--- src/rtl/fft16_pkg.sv ---
// Shared constants, state encoding and address helper for the 16-point FFT
// sequencing controller.
package fft16_pkg;

  localparam int N_POINTS = 16;
  localparam int LOG2N    = 4;

  typedef enum logic [2:0] {
    ST_IDLE   = 3'd0,
    ST_LOAD   = 3'd1,
    ST_FWD    = 3'd2,
    ST_FREQ   = 3'd3,
    ST_INV    = 3'd4,
    ST_UNLOAD = 3'd5,
    ST_DONE   = 3'd6
  } fft16_state_t;

  function automatic logic [3:0] bitrev4(input logic [3:0] v);
    return {v[0], v[1], v[2], v[3]};
  endfunction

endpackage

--- src/rtl/fft16_stage_timer.sv ---
// Butterfly stage decode: turns the shared counter and window timer into
// the per-stage enable pulse, stage index and end-of-pass flag.
module fft16_stage_timer #(
  parameter int STAGE_CYCLES = 1,
  parameter int LOG2N        = fft16_pkg::LOG2N
) (
  input  logic       active,
  input  logic [3:0] cnt,
  input  logic [3:0] timer,
  output logic       stage_en,
  output logic [1:0] stage_idx,
  output logic       window_end,
  output logic       last_stage
);

  // Stage pulse fires only in the first cycle of each window.
  always_comb begin
    stage_en   = 1'b0;
    stage_idx  = 2'd0;
    window_end = 1'b0;
    last_stage = 1'b0;
    if (active) begin
      stage_en   = (timer == 4'd0);
      stage_idx  = cnt[1:0];
      window_end = (timer == 4'(STAGE_CYCLES - 1));
      last_stage = (timer == 4'(STAGE_CYCLES - 1)) && (cnt == 4'(LOG2N - 1));
    end else begin
      stage_en   = 1'b0;
      stage_idx  = 2'd0;
      window_end = 1'b0;
      last_stage = 1'b0;
    end
  end

endmodule

--- src/rtl/fft16_ctrl.sv ---
// Sequencing controller for the 16-point radix-2 FFT datapath: bit-reversed
// load, forward and inverse butterfly passes, and backpressured unload.
module fft16_ctrl #(
  parameter int N_POINTS     = fft16_pkg::N_POINTS,
  parameter int LOG2N        = fft16_pkg::LOG2N,
  parameter int STAGE_CYCLES = 1
) (
  input  logic       clk,
  input  logic       rst,
  input  logic       start,
  input  logic       abort,
  input  logic       in_valid,
  output logic       in_ready,
  output logic       load_en,
  output logic [3:0] load_addr,
  output logic       stage_en,
  output logic [1:0] stage_idx,
  output logic       inverse,
  output logic       freq_valid,
  output logic       out_valid,
  input  logic       out_ready,
  output logic [3:0] out_addr,
  output logic       busy,
  output logic       done
);

  import fft16_pkg::*;

  fft16_state_t state_r;
  fft16_state_t state_next_s;
  logic [3:0]   cnt_r;
  logic [3:0]   timer_r;
  logic         stage_active_s;
  logic         stage_en_s;
  logic [1:0]   stage_idx_s;
  logic         window_end_s;
  logic         last_stage_s;
  logic         cnt_last_s;

  assign stage_active_s = (state_r == ST_FWD) || (state_r == ST_INV);
  assign cnt_last_s     = (cnt_r == 4'(N_POINTS - 1));

  fft16_stage_timer #(
    .STAGE_CYCLES(STAGE_CYCLES),
    .LOG2N       (LOG2N)
  ) u_stage_timer (
    .active    (stage_active_s),
    .cnt       (cnt_r),
    .timer     (timer_r),
    .stage_en  (stage_en_s),
    .stage_idx (stage_idx_s),
    .window_end(window_end_s),
    .last_stage(last_stage_s)
  );

  // Next-state selection; abort overrides every transition.
  always_comb begin
    state_next_s = state_r;
    if (abort) begin
      state_next_s = ST_IDLE;
    end else begin
      case (state_r)
        ST_IDLE:   state_next_s = start ? ST_LOAD : ST_IDLE;
        ST_LOAD:   state_next_s = (in_valid && cnt_last_s) ? ST_FWD : ST_LOAD;
        ST_FWD:    state_next_s = last_stage_s ? ST_FREQ : ST_FWD;
        ST_FREQ:   state_next_s = ST_INV;
        ST_INV:    state_next_s = last_stage_s ? ST_UNLOAD : ST_INV;
        ST_UNLOAD: state_next_s = (out_ready && cnt_last_s) ? ST_DONE : ST_UNLOAD;
        ST_DONE:   state_next_s = ST_IDLE;
        default:   state_next_s = ST_IDLE;
      endcase
    end
  end

  // State register plus shared counter/timer, both cleared on any state change.
  always_ff @(posedge clk) begin
    if (rst) begin
      state_r <= ST_IDLE;
      cnt_r   <= 4'd0;
      timer_r <= 4'd0;
    end else if (state_next_s != state_r) begin
      state_r <= state_next_s;
      cnt_r   <= 4'd0;
      timer_r <= 4'd0;
    end else begin
      case (state_r)
        ST_LOAD: begin
          if (in_valid) cnt_r <= cnt_r + 4'd1;
        end
        ST_UNLOAD: begin
          if (out_ready) cnt_r <= cnt_r + 4'd1;
        end
        ST_FWD, ST_INV: begin
          if (window_end_s) begin
            cnt_r   <= cnt_r + 4'd1;
            timer_r <= 4'd0;
          end else begin
            timer_r <= timer_r + 4'd1;
          end
        end
        default: begin
          cnt_r   <= cnt_r;
          timer_r <= timer_r;
        end
      endcase
    end
  end

  // Output decode from registered state; load_en is the only input-qualified output.
  always_comb begin
    in_ready   = 1'b0;
    load_en    = 1'b0;
    load_addr  = 4'd0;
    stage_en   = stage_en_s;
    stage_idx  = stage_idx_s;
    inverse    = 1'b0;
    freq_valid = 1'b0;
    out_valid  = 1'b0;
    out_addr   = 4'd0;
    busy       = (state_r != ST_IDLE);
    done       = 1'b0;
    case (state_r)
      ST_LOAD: begin
        in_ready  = 1'b1;
        load_en   = in_valid;
        load_addr = bitrev4(cnt_r);
      end
      ST_FREQ:   freq_valid = 1'b1;
      ST_INV:    inverse = 1'b1;
      ST_UNLOAD: begin
        inverse   = 1'b1;
        out_valid = 1'b1;
        out_addr  = cnt_r;
      end
      ST_DONE: begin
        inverse = 1'b1;
        done    = 1'b1;
      end
      default: begin
        in_ready = 1'b0;
      end
    endcase
  end

endmodule
--- config.mk ---
export PLATFORM = ihp-sg13g2
export DESIGN_NAME = fft16_ctrl
export DESIGN_NICKNAME = d
export VERILOG_FILES = /design/src/rtl/fft16_pkg.sv /design/src/rtl/fft16_stage_timer.sv /design/src/rtl/fft16_ctrl.sv
export SDC_FILE = /design/constraint.sdc
export NUM_CORES = 1
export LEC_CHECK = 0
export BUFFER_PORTS_ARGS = -buffer_cell sg13g2_buf_2
export CAP_MARGIN = 15
export CORE_MARGIN = 20
export CORE_UTILIZATION = 35
export CTS_BUF_LIST = sg13g2_buf_16
export DETAILED_ROUTE_END_ITERATION = 8
export SLEW_MARGIN = 40
export SYNTH_ARGS = -nofsm -noshare
export SYNTH_HDL_FRONTEND = slang
export SYNTH_SLANG_ARGS = --single-unit
--- constraint.sdc ---
create_clock -name clk -period 1.4 [get_ports clk]
set_input_delay 0.28 -clock clk [delete_from_list [all_inputs] [get_ports clk]]
set_output_delay 0.28 -clock clk [all_outputs]
set_load 0.05 [all_outputs]
==> results of run 1 <==
==> layout by cell type, fill, tap and decap left out <==
cell / count
nor2b_2: 1
nand2b_1: 4
xor2_1: 1
tiehi: 11
nor2b_1: 1
mux2_1: 2
a21oi_1: 4
nor2_1: 5
buf_1: 10
and4_1: 1
a21oi_2: 1
xnor2_1: 2
nor4_2: 2
nand3b_1: 1
a21o_2: 1
a21o_1: 2
and2_1: 15
dfrbpq_1: 11
or4_2: 1
nor3_1: 4
nand4_1: 2
buf_16: 3
inv_1: 7
or3_1: 4
nand2_1: 7
o21ai_1: 4
or3_2: 1
and3_1: 1
buf_2: 23
nand3_1: 3
a221oi_1: 6
a22oi_1: 2
or2_1: 4
==> power breakdown <==
| part | total, W | internal, W | switching, W |
|---|---|---|---|
| sequential | 0.000430 | 0.000429 | 0.00000125 |
| combinational | 0.0000581 | 0.0000209 | 0.0000372 |
| clock | 0.000412 | 0.000314 | 0.0000979 |
==> worst max-delay path, stage by stage, from the launching register on <==
cell	delay (ps)
dfrbpq_1	200
nor4_2	160
nand3_1	160
nor4_2	180
o21ai_1	80
buf_1	150
a221oi_1	170
==> final cells by class <==
| cell class | count | area share |
|---|---|---|
| Clock inverter | 1 | 0.00278 |
| Inverter | 6 | 0.0167 |
| Sequential cell | 11 | 0.275 |
| Tie cell | 11 | 0.0408 |
| Multi-Input combinational cell | 82 | 0.451 |
| Timing Repair Buffer | 33 | 0.144 |
| Clock buffer | 3 | 0.0695 |
==> registers in the layout (all words and copies together) (netlist names) <==
| register | count |
|---|---|
| cnt_r | 4 |
| state_r | 3 |
| timer_r | 4 |
==> metrics by stage <==
stage                     hold slack, ps  instance area [µm²]  cells  power (W)
after floorplan                      295                 1610    116   0.000477
after global placement               318                 1820    143   0.000489
after detailed placement             328                 1820    143   0.000491
after CTS                            334                 1960    147   0.000906
after global routing                 352                 1960    147   0.000923
final                                330                 1960    147   0.000900
==> per-layer routing <==
metal   share of wire  global-route usage
Metal2           0.58               0.130
Metal3           0.40              0.0540
Metal4          0.024                   0
Metal5              0                   0
==> cells in the mapped netlist, types with 2 or more instances <==
library cell,instances
buf_2,3
o21ai_1,4
nand2_1,7
nand3_1,3
nor4_2,2
or2_1,4
a221oi_1,6
nand2b_1,4
a21oi_1,4
dfrbpq_1,11
a22oi_1,2
nor3_1,4
xnor2_1,2
buf_4,3
nor2_1,5
and2_1,15
mux2_1,2
nand4_1,2
or3_1,4
nor2b_1,2
a21o_1,2
inv_1,6
==> logic make-up (layout without fill, tap and decap cells) <==
logic type             after synthesis  after routing  synth area share
flip-flops                          11             11             0.352
multiplexers                         2              2            0.0237
AND/OR/NAND/NOR                     57             57             0.369
buffers and inverters               12             43            0.0676
AO/OA/AOI/OAI                       20             20             0.154
other                                1             11           0.00475
XOR/XNOR                             3              3            0.0285
==> final timing paths <==
check,slack (ps),from,endpoint,cells after the start
worst max-delay path,140,timer_r[1]$_SDFFE_PP0P_,timer_r[1]$_SDFFE_PP0P_,6
worst min-delay path,330,timer_r[3]$_SDFFE_PP0P_,timer_r[3]$_SDFFE_PP0P_,2
worst max register to register,140,timer_r[1]$_SDFFE_PP0P_,timer_r[1]$_SDFFE_PP0P_,6
worst min register to register,330,timer_r[3]$_SDFFE_PP0P_,timer_r[3]$_SDFFE_PP0P_,2
==> what timing repair did <==
item                                    CTS  global route
endpoints found under the setup margin    0             2
gates resized for setup                   0             0
setup buffers                             0             0
==> results by group, run 1 <==
Status
  – Status: finished, final reports clean

Die
  – Num ports: 24
  – Std-Cell Rows: 16
  – Die width: 106 µm
  – Height of the die: 106 µm
  – Core ar.: 3980 µm²
  – Die area: 11,300 µm²
  – Tap Count: 0
  – Initial Util: 0.385

Power and ir drop
  – PD cells: 460 nW/µm²
  – Maximum VDD drop: 2020 µV
  – Pleak: 135 nW

STA
  – Pins Over Slew Limit: 0
  – Final critical-path share of the clock period: 0.901
  – RSZ-0062 raised after global routing: no
  – FMAX: 0.792 GHz
  – Layout Skew: 0.779 ps
  – Worst slew pin tran: 166 ps
  – Setup WS post-layout: 138 ps
  – Fin Setup TNS: 0 ps
  – Max-fanout violation count: 0
  – Hold Vio Cnt, Final: 0
  – Min Clock Period, post-route: 1260 ps
  – Slew Limit Headroom: 0.934
  – Final setup violation count: 0

Detailed routing
  – Routed Antenna Nets: 0
  – Average wire per standard cell: 22.3 µm
  – WL final: 3290 µm
  – Via density: 5.76
  – Drt first pass iters: 4
  – Vias post-DR: 847
  – Metal2 WL: 1900 µm
  – Drt drc: 0
  – Metal4 wire len: 79 µm
  – DRT iter0 DRCs: 56
  – WL Metal3: 1310 µm

Global routing
  – Remaining global-route overflow: 0
  – Number of global-route vias before repair: 857
  – Global-route wire length before repair: 5410 µm
  – Largest net degree at the start of global routing: 9
  – Total global-route track usage: 0.0435
  – Antenna violations before repair: 0

Flow run
  – Max-cap violation count: 0

Finish
  – # diodes: 0
  – Fin util: 0.492
  – Share of cells above drive strength 1: 0.224
  – Reg area: 539 µm²
  – Area of the multi-input gates: 884 µm²
  – Fillcell total: 246
  – Layout Area Growth over Synthesis: 28.0%
  – Final #Nets: 154

Setup path
  – Worst Path Class, Setup: flop to flop
  – CP Launch Type: flop
  – Crit Path Max Fanout: 8
  – Crit end category: flop
  – CP required: 1370 ps
  – Arr. time, crit path: 1230 ps

Clock network
  – Inserted Clock Buffers: 3
  – Clock-pin slew on the worst setup and hold paths: 20 ps
  – Clock insertion delay at the later pin of the skew report: 120 ps
  – CTS root buf: buf_16
  – H-tree Lvls: 1
  – Clk sinks: 11
  – CTS tree: built
  – Hold_buf cts: 0
  – Clock Path Buffers: 2

Place
  – PortBufs: 23
  – Placer Congestion: 0.453
  – DP HPWL: 2660 µm
  – Pre-CTS worst setup slack: 139 ps

Min path
  – Hold Crit Class: flop to flop

Yosys
  – Flops & latches, synth: 11
  – Yosys top cell area share: 0.352
  – Sequential share of the synthesized area: 0.352
  – Synth top area cells: dfrbpq_1 35%, and2_1 8.9%, a221oi_1 5.7%, nand2_1 3.3%, or3_1 3.3%
  – Count of cell types in the netlist: 31
  – Warnings from Yosys: 1
  – Ys flop type: dfrbpq_1
  – Syn Area/Cell: 14.4 µm²
  – Mapped Area: 1530 µm²
  – Post-synth top area cell: dfrbpq_1
  – Gate Count Post-Synth: 106
Note: power is estimated with default switching activity, not from simulation.
==> run 2, diff against run 1 <==
--- a/config.mk
+++ b/config.mk
@@ -10,6 +10,7 @@
 export CORE_MARGIN = 20
 export CORE_UTILIZATION = 35
 export CTS_BUF_LIST = sg13g2_buf_16
+export CTS_CLUSTER_SIZE = 5
 export DETAILED_ROUTE_END_ITERATION = 8
 export SLEW_MARGIN = 40
 export SYNTH_ARGS = -nofsm -noshare
==> constraint.sdc (replaced) <==
create_clock -name clk -period 1.05 [get_ports clk]
set_input_delay 0.21 -clock clk [delete_from_list [all_inputs] [get_ports clk]]
set_output_delay 0.21 -clock clk [all_outputs]
set_load 0.05 [all_outputs]
==> results by group, run 2 (synthesized netlist as in run 1, its figures left out) <==
Status
  – Status: complete, but fails checks
  – Failing checks: setup timing

Clock network
  – Clock Path Buffers: 2
  – CTS root buf: buf_16
  – Inserted Clock Buffers: 3
  – Clk sinks: 11
  – Clock-pin slew on the worst setup and hold paths: 20 ps
  – H-tree Lvls: 1
  – CTS tree: built
  – Hold_buf cts: 0
  – Clock insertion delay at the later pin of the skew report: 120 ps

Finish
  – Share of cells above drive strength 1: 0.410
  – Layout Area Growth over Synthesis: 77.2%
  – # diodes: 0
  – Finished Layout Cells: 188
  – Commonest non-fill, non-tap cells in the layout: 36 x buf_1, 21 x buf_8, 13 x and2_2, 13 x buf_2, 11 x tiehi
  – Largest regs: cnt_r (4), timer_r (4), state_r (3)
  – Commonest non-fill, non-tap cell in the layout: buf_1
  – Final #Nets: 195

Detailed routing
  – Drt drc: 0
  – Drt first pass iters: 4
  – Via density: 5.48
  – Vias post-DR: 1,031
  – Routed Antenna Nets: 0
  – WL Metal3: 1620 µm
  – DRT iter0 DRCs: 85
  – Average wire per standard cell: 22.1 µm
  – Metal2 WL: 2370 µm
  – WL final: 4150 µm
  – Metal4 wire len: 168 µm

Power and ir drop
  – PD cells: 461 nW/µm²
  – Switching pwr: 0.000199 W
  – Clock power share: 0.443
  – Sw Share: 0.159
  – Maximum VDD drop: 6430 µV
  – Comb pwr share: 0.097
  – Int Power: 0.00105 W
  – Sequential fraction of design power: 0.461
  – Pleak: 108 nW

STA
  – Pins Over Slew Limit: 0
  – RSZ-0062 raised after global routing: yes
  – Fin Setup TNS: -1660 ps
  – Final setup violation count: 21
  – Min Clock Period, post-route: 1180 ps
  – Setup WS post-layout: -132 ps
  – Max-fanout violation count: 0
  – Layout Skew: 0.601 ps
  – Hold Vio Cnt, Final: 0
  – Final critical-path share of the clock period: 1.13
  – Worst slew pin tran: 156 ps
  – Slew Limit Headroom: 0.938
  – FMAX: 0.846 GHz

Setup path
  – Crit-path cells: nor4_2 -> nand3_1 -> buf_2 -> and2_2 -> or2_1 -> a221oi_1
  – CP required: 1020 ps
  – Worst Path Class, Setup: flop to flop
  – Max stage delay cell, worst path: dfrbpq_2
  – Worst reg2reg startpoint: timer_r[3]$_SDFFE_PP0P_
  – Reg2reg setup slack: -130 ps
  – Buf/Inv on CP: 1
  – RR Endpoint: cnt_r[0]$_SDFFE_PP0P_
  – Worst reg-to-reg path cell count: 6
  – Crit Path Max Fanout: 8
  – CP delay by family, top: simple AND/OR/NAND/NOR gates
  – CP Launch Type: flop
  – Crit end category: flop
  – Max incr delay on CP: 180 ps
  – Arr. time, crit path: 1150 ps

Min path
  – Hold Path End: state_r[1]$_SDFFE_PP0P_
  – Hold Crit Class: primary input to flop
  – Hold path start: rst
  – Worst Hold Depth: 2

Place
  – PortBufs: 23
  – Dpl cells: 173
  – DP HPWL: 2960 µm
  – Placer Congestion: 0.476

Global routing
  – Antenna violations before repair: 0
  – Total global-route track usage: 0.0526
  – Number of global-route vias before repair: 1,038
  – Global-route wire length before repair: 6390 µm
  – Largest net degree at the start of global routing: 9
  – Remaining global-route overflow: 0

Die
  – Initial Util: 0.385
  – Height of the die: 106 µm
  – Num ports: 24
  – Core ar.: 3980 µm²
  – Tap Count: 0
  – Die area: 11,300 µm²
  – Die width: 106 µm
  – Std-Cell Rows: 16

Flow run
  – Max-cap violation count: 0
==> run 2: cell types whose count changed in the layout (fill, tap and decap cells not counted), moves of 2 or more <==
cell / delta
dfrbpq_2: +9
and2_2: +13
and2_1: -13
a21oi_1: -2
buf_8: +21
buf_1: +26
buf_4: +3
nor2_2: +2
dfrbpq_1: -9
buf_2: -10
nor2_1: -2
a21oi_2: +2
==> run 2: final cells by class <==
class,instances,area (µm²)
timing repair buffer,74,963
sequential,11,555
multi-input combinational,82,933
fill,199,1270
inverter,6,38.1
clock buffer,3,136
tie,11,79.8
clock inverter,1,5.44
==> run 2: per-stage QoR <==
stage	setup WS, ps	power [W]	hold slack (ps)	utilization	instance area [µm²]
after floorplan	-50.1	0.000641	268	-	1640
after global placement	-75.0	0.000665	375	0.523	2080
after detailed placement	-152	0.000669	386	0.523	2080
after CTS	-124	0.00125	256	0.646	2570
after global routing	-229	0.00129	269	0.682	2710
final	-132	0.00125	261	0.682	2710
==> run 2: worst reg2reg max path: stages (launching register included) <==
cell and delay (ps):
dfrbpq_2 180, nor4_2 180, nand3_1 150, buf_2 130, and2_2 120, or2_1 110
a221oi_1 160
==> run 2: per-layer routing <==
metal | global-route usage | part of all wire
Metal2 | 0.143 | 0.57
Metal3 | 0.0760 | 0.39
Metal4 | 0 | 0.040
Metal5 | 0 | 0
==> run 2: worst max-delay path by stage <==
stage / from / endpoint / slack [ps] / cells after the start
after floorplan: state_r[0]$_SDFFE_PP0P_ / load_addr[0] / -50 / 4
after global placement: timer_r[3]$_SDFFE_PP0P_ / cnt_r[3]$_SDFFE_PP0P_ / -80 / 6
after detailed placement: timer_r[3]$_SDFFE_PP0P_ / timer_r[0]$_SDFFE_PP0P_ / -150 / 7
after CTS: state_r[2]$_SDFFE_PP0P_ / stage_idx[0] / -120 / 6
after global routing: state_r[2]$_SDFFE_PP0P_ / timer_r[3]$_SDFFE_PP0P_ / -230 / 7
final: timer_r[3]$_SDFFE_PP0P_ / cnt_r[0]$_SDFFE_PP0P_ / -130 / 6
==> run 2: timing repair <==
item | 4_1_cts | 5_1_grt
setup buffers | 10 | 2
setup endpoints to repair | 26 | 26
resized for setup | 46 | 17
pin swaps | 16 | 9
==> run 2: power groups by stage <==
| stage | sequential, W | clock [W] | combinational (W) |
|---|---|---|---|
| 2_1_floorplan | 0.000579 | 0 | 0.0000618 |
| 3_3_place_gp | 0.000578 | 0 | 0.0000866 |
| 3_5_place_dp | 0.000579 | 0 | 0.0000907 |
| 4_1_cts | 0.000575 | 0.000563 | 0.000111 |
| 5_1_grt | 0.000576 | 0.000583 | 0.000131 |
| 6_report | 0.000576 | 0.000553 | 0.000121 |
==> run 3, diff against run 2 <==
--- a/config.mk
+++ b/config.mk
@@ -5,14 +5,15 @@
 export SDC_FILE = /design/constraint.sdc
 export NUM_CORES = 1
 export LEC_CHECK = 0
-export BUFFER_PORTS_ARGS = -buffer_cell sg13g2_buf_2
 export CAP_MARGIN = 15
 export CORE_MARGIN = 20
 export CORE_UTILIZATION = 35
 export CTS_BUF_LIST = sg13g2_buf_16
 export CTS_CLUSTER_SIZE = 5
 export DETAILED_ROUTE_END_ITERATION = 8
+export DONT_BUFFER_PORTS = 1
 export SLEW_MARGIN = 40
 export SYNTH_ARGS = -nofsm -noshare
 export SYNTH_HDL_FRONTEND = slang
+export SYNTH_HIERARCHICAL = 1
 export SYNTH_SLANG_ARGS = --single-unit
==> results by group, run 3 <==
Yosys
  – Ys flop type: dfrbpq_1
  – Syn Area/Cell: 14.2 µm²
  – Warnings from Yosys: 4
  – Post-synth top area cell: dfrbpq_1
  – Commonest cells in the netlist: 17 x and2_1, 11 x dfrbpq_1, 9 x a221oi_1
  – Gate Count Post-Synth: 106
  – Sequential share of the synthesized area: 0.358
  – Flops & latches, synth: 11
  – Mapped Area: 1500 µm²
  – Synth top area cells: dfrbpq_1 36%, and2_1 10%, a221oi_1 8.7%, or3_1 5.1%, a21oi_1 4.2%
  – Yosys top cell area share: 0.358
  – Top-count cell post-synth: and2_1
  – Count of cell types in the netlist: 25

Detailed routing
  – Average wire per standard cell: 21.9 µm
  – WL final: 3530 µm
  – Drt first pass iters: 4
  – Via density: 5.43
  – DRT iter0 DRCs: 42
  – Drt drc: 0
  – Routed Antenna Nets: 0
  – Vias post-DR: 874

Place
  – Placer Congestion: 0.478
  – Pre-CTS worst setup slack: -177 ps
  – PortBufs: 0
  – DP HPWL: 2870 µm

Power and ir drop
  – Pleak: 127 nW
  – PD cells: 556 nW/µm²
  – Pwr Total: 0.00121 W
  – Maximum VDD drop: 8040 µV

Flow run
  – Max-cap violation count: 0

Setup path
  – Worst reg2reg startpoint: state_r[1]$_SDFFE_PP0P_
  – CP delay by family, top: simple AND/OR/NAND/NOR gates
  – RR Endpoint: cnt_r[0]$_SDFFE_PP0P_
  – Max stage delay cell, worst path: dfrbpq_1
  – Arr. time, crit path: 1210 ps
  – Crit Path Max Fanout: 7
  – Crit end category: flop
  – CP required: 1020 ps
  – Crit-path most repeated cell: and2_2
  – Worst Path Class, Setup: flop to flop
  – Crit-path cells: xor2_1 -> and2_2 -> and2_2 -> nor2b_2 -> a22oi_1 -> or2_1 -> a221oi_1
  – Buf/Inv on CP: 0
  – Max incr delay on CP: 190 ps
  – CP Launch Type: flop
  – Worst reg-to-reg path cell count: 7
  – Reg2reg setup slack: -190 ps

Status
  – Failing checks: setup timing
  – Status: complete, but fails checks

STA
  – Setup WS post-layout: -188 ps
  – Layout Skew: 1.21 ps
  – FMAX: 0.808 GHz
  – Slew Limit Headroom: 0.905
  – Final setup violation count: 23
  – Max-fanout violation count: 0
  – RSZ-0062 raised after global routing: yes
  – Hold Vio Cnt, Final: 0
  – Hold WS: 247 ps
  – Pins Over Slew Limit: 0
  – Min Clock Period, post-route: 1240 ps
  – Final critical-path share of the clock period: 1.18
  – Worst slew pin tran: 239 ps

Clock network
  – Hold_buf cts: 0
  – Inserted Clock Buffers: 3
  – Clock insertion delay at the later pin of the skew report: 120 ps
  – H-tree Lvls: 1
  – CTS tree: built
  – CTS root buf: buf_16
  – Clock Path Buffers: 2
  – Clock-pin slew on the worst setup and hold paths: 20 ps
  – Clk sinks: 11

Global routing
  – Largest net degree at the start of global routing: 9
  – Global-route wire length before repair: 5640 µm
  – Antenna violations before repair: 0
  – Remaining global-route overflow: 0
  – Number of global-route vias before repair: 878
  – Total global-route track usage: 0.0465

Die
  – Die area: 11,100 µm²
  – Initial Util: 0.381
  – Tap Count: 0
  – Num ports: 24
  – Height of the die: 106 µm
  – Std-Cell Rows: 16
  – Core ar.: 3950 µm²
  – Die width: 106 µm

Min path
  – Hold Crit Class: primary input to flop
  – Hold path start: rst
  – Worst Hold Depth: 2
  – Hold Path End: state_r[2]$_SDFFE_PP0P_

Finish
  – # diodes: 0
  – Fin util: 0.550
  – Commonest non-fill, non-tap cells in the layout: 29 x buf_1, 14 x and2_2, 11 x tiehi
  – Layout Area Growth over Synthesis: 44.3%
  – Commonest non-fill, non-tap cell in the layout: buf_1
  – Share of cells above drive strength 1: 0.255
  – Largest regs: cnt_r (4), timer_r (4), state_r (3)
  – Final #Nets: 168
-- run 3: how the worst max path moves through the flow --
stage / from / end / cells past startpoint
final: state_r[1]$_SDFFE_PP0P_ / cnt_r[0]$_SDFFE_PP0P_ / 7
after global routing: state_r[1]$_SDFFE_PP0P_ / cnt_r[0]$_SDFFE_PP0P_ / 7
after detailed placement: state_r[2]$_SDFFE_PP0P_ / cnt_r[0]$_SDFFE_PP0P_ / 7
after CTS: state_r[2]$_SDFFE_PP0P_ / cnt_r[0]$_SDFFE_PP0P_ / 7
after global placement: state_r[2]$_SDFFE_PP0P_ / cnt_r[1]$_SDFFE_PP0P_ / 7
after floorplan: state_r[2]$_SDFFE_PP0P_ / cnt_r[3]$_SDFFE_PP0P_ / 10
-- run 3: cells by family (layout without fill, tap and decap cells) --
group / count (synthesis) / count (layout) / synth area share
and+or+nand+nor: 54 / 54 / 0.351
AOI/OAI and AO/OA: 25 / 25 / 0.187
buffers and inverters: 13 / 58 / 0.0772
DFF: 11 / 11 / 0.358
other: 1 / 11 / 0.00483
xor gates and xnor gates: 1 / 1 / 0.00965
muxes: 1 / 1 / 0.0121
-- run 3: what timing repair did --
action / in CTS / in global routing
cloned: 0 / 0
setup buffers: 3 / 5
setup endpoints to repair: 23 / 24
pin swaps: 12 / 11
gates resized for setup: 12 / 5
-- run 3: report_power, final --
| part | internal (W) | switching [W] | total [W] |
|---|---|---|---|
| logic | 0.0000318 | 0.0000497 | 0.0000816 |
| clock network | 0.000418 | 0.000132 | 0.000550 |
| registers | 0.000573 | 0.00000171 | 0.000575 |
| total | 0.00102 | 0.000183 | 0.00121 |
-- run 3: cell type report --
type | instances | area (µm²)
clock buffer | 3 | 136
clock inverter | 1 | 5.44
fill | 223 | 1780
inverter | 7 | 38.1
multi-input combinational | 81 | 876
sequential | 11 | 543
tie | 11 | 79.8
timing repair buffer | 47 | 492
-- run 3: metrics by stage --
step           instance area [µm²]  instances  TNS (ps)
2_1_floorplan                 1610        116     -2790
3_3_place_gp                  1900        150      -954
3_5_place_dp                  1900        150     -1360
4_1_cts                       2110        156     -2070
5_1_grt                       2170        161     -3490
6_report                      2170        161     -1980
-- run 3: metal layers --
metal	vias up	routed length (µm)	GRT usage
Metal5	-	0	0
Metal4	0	63	0
Metal3	16	1440	0.0674
Metal2	377	2030	0.127
Metal1	481	-	-
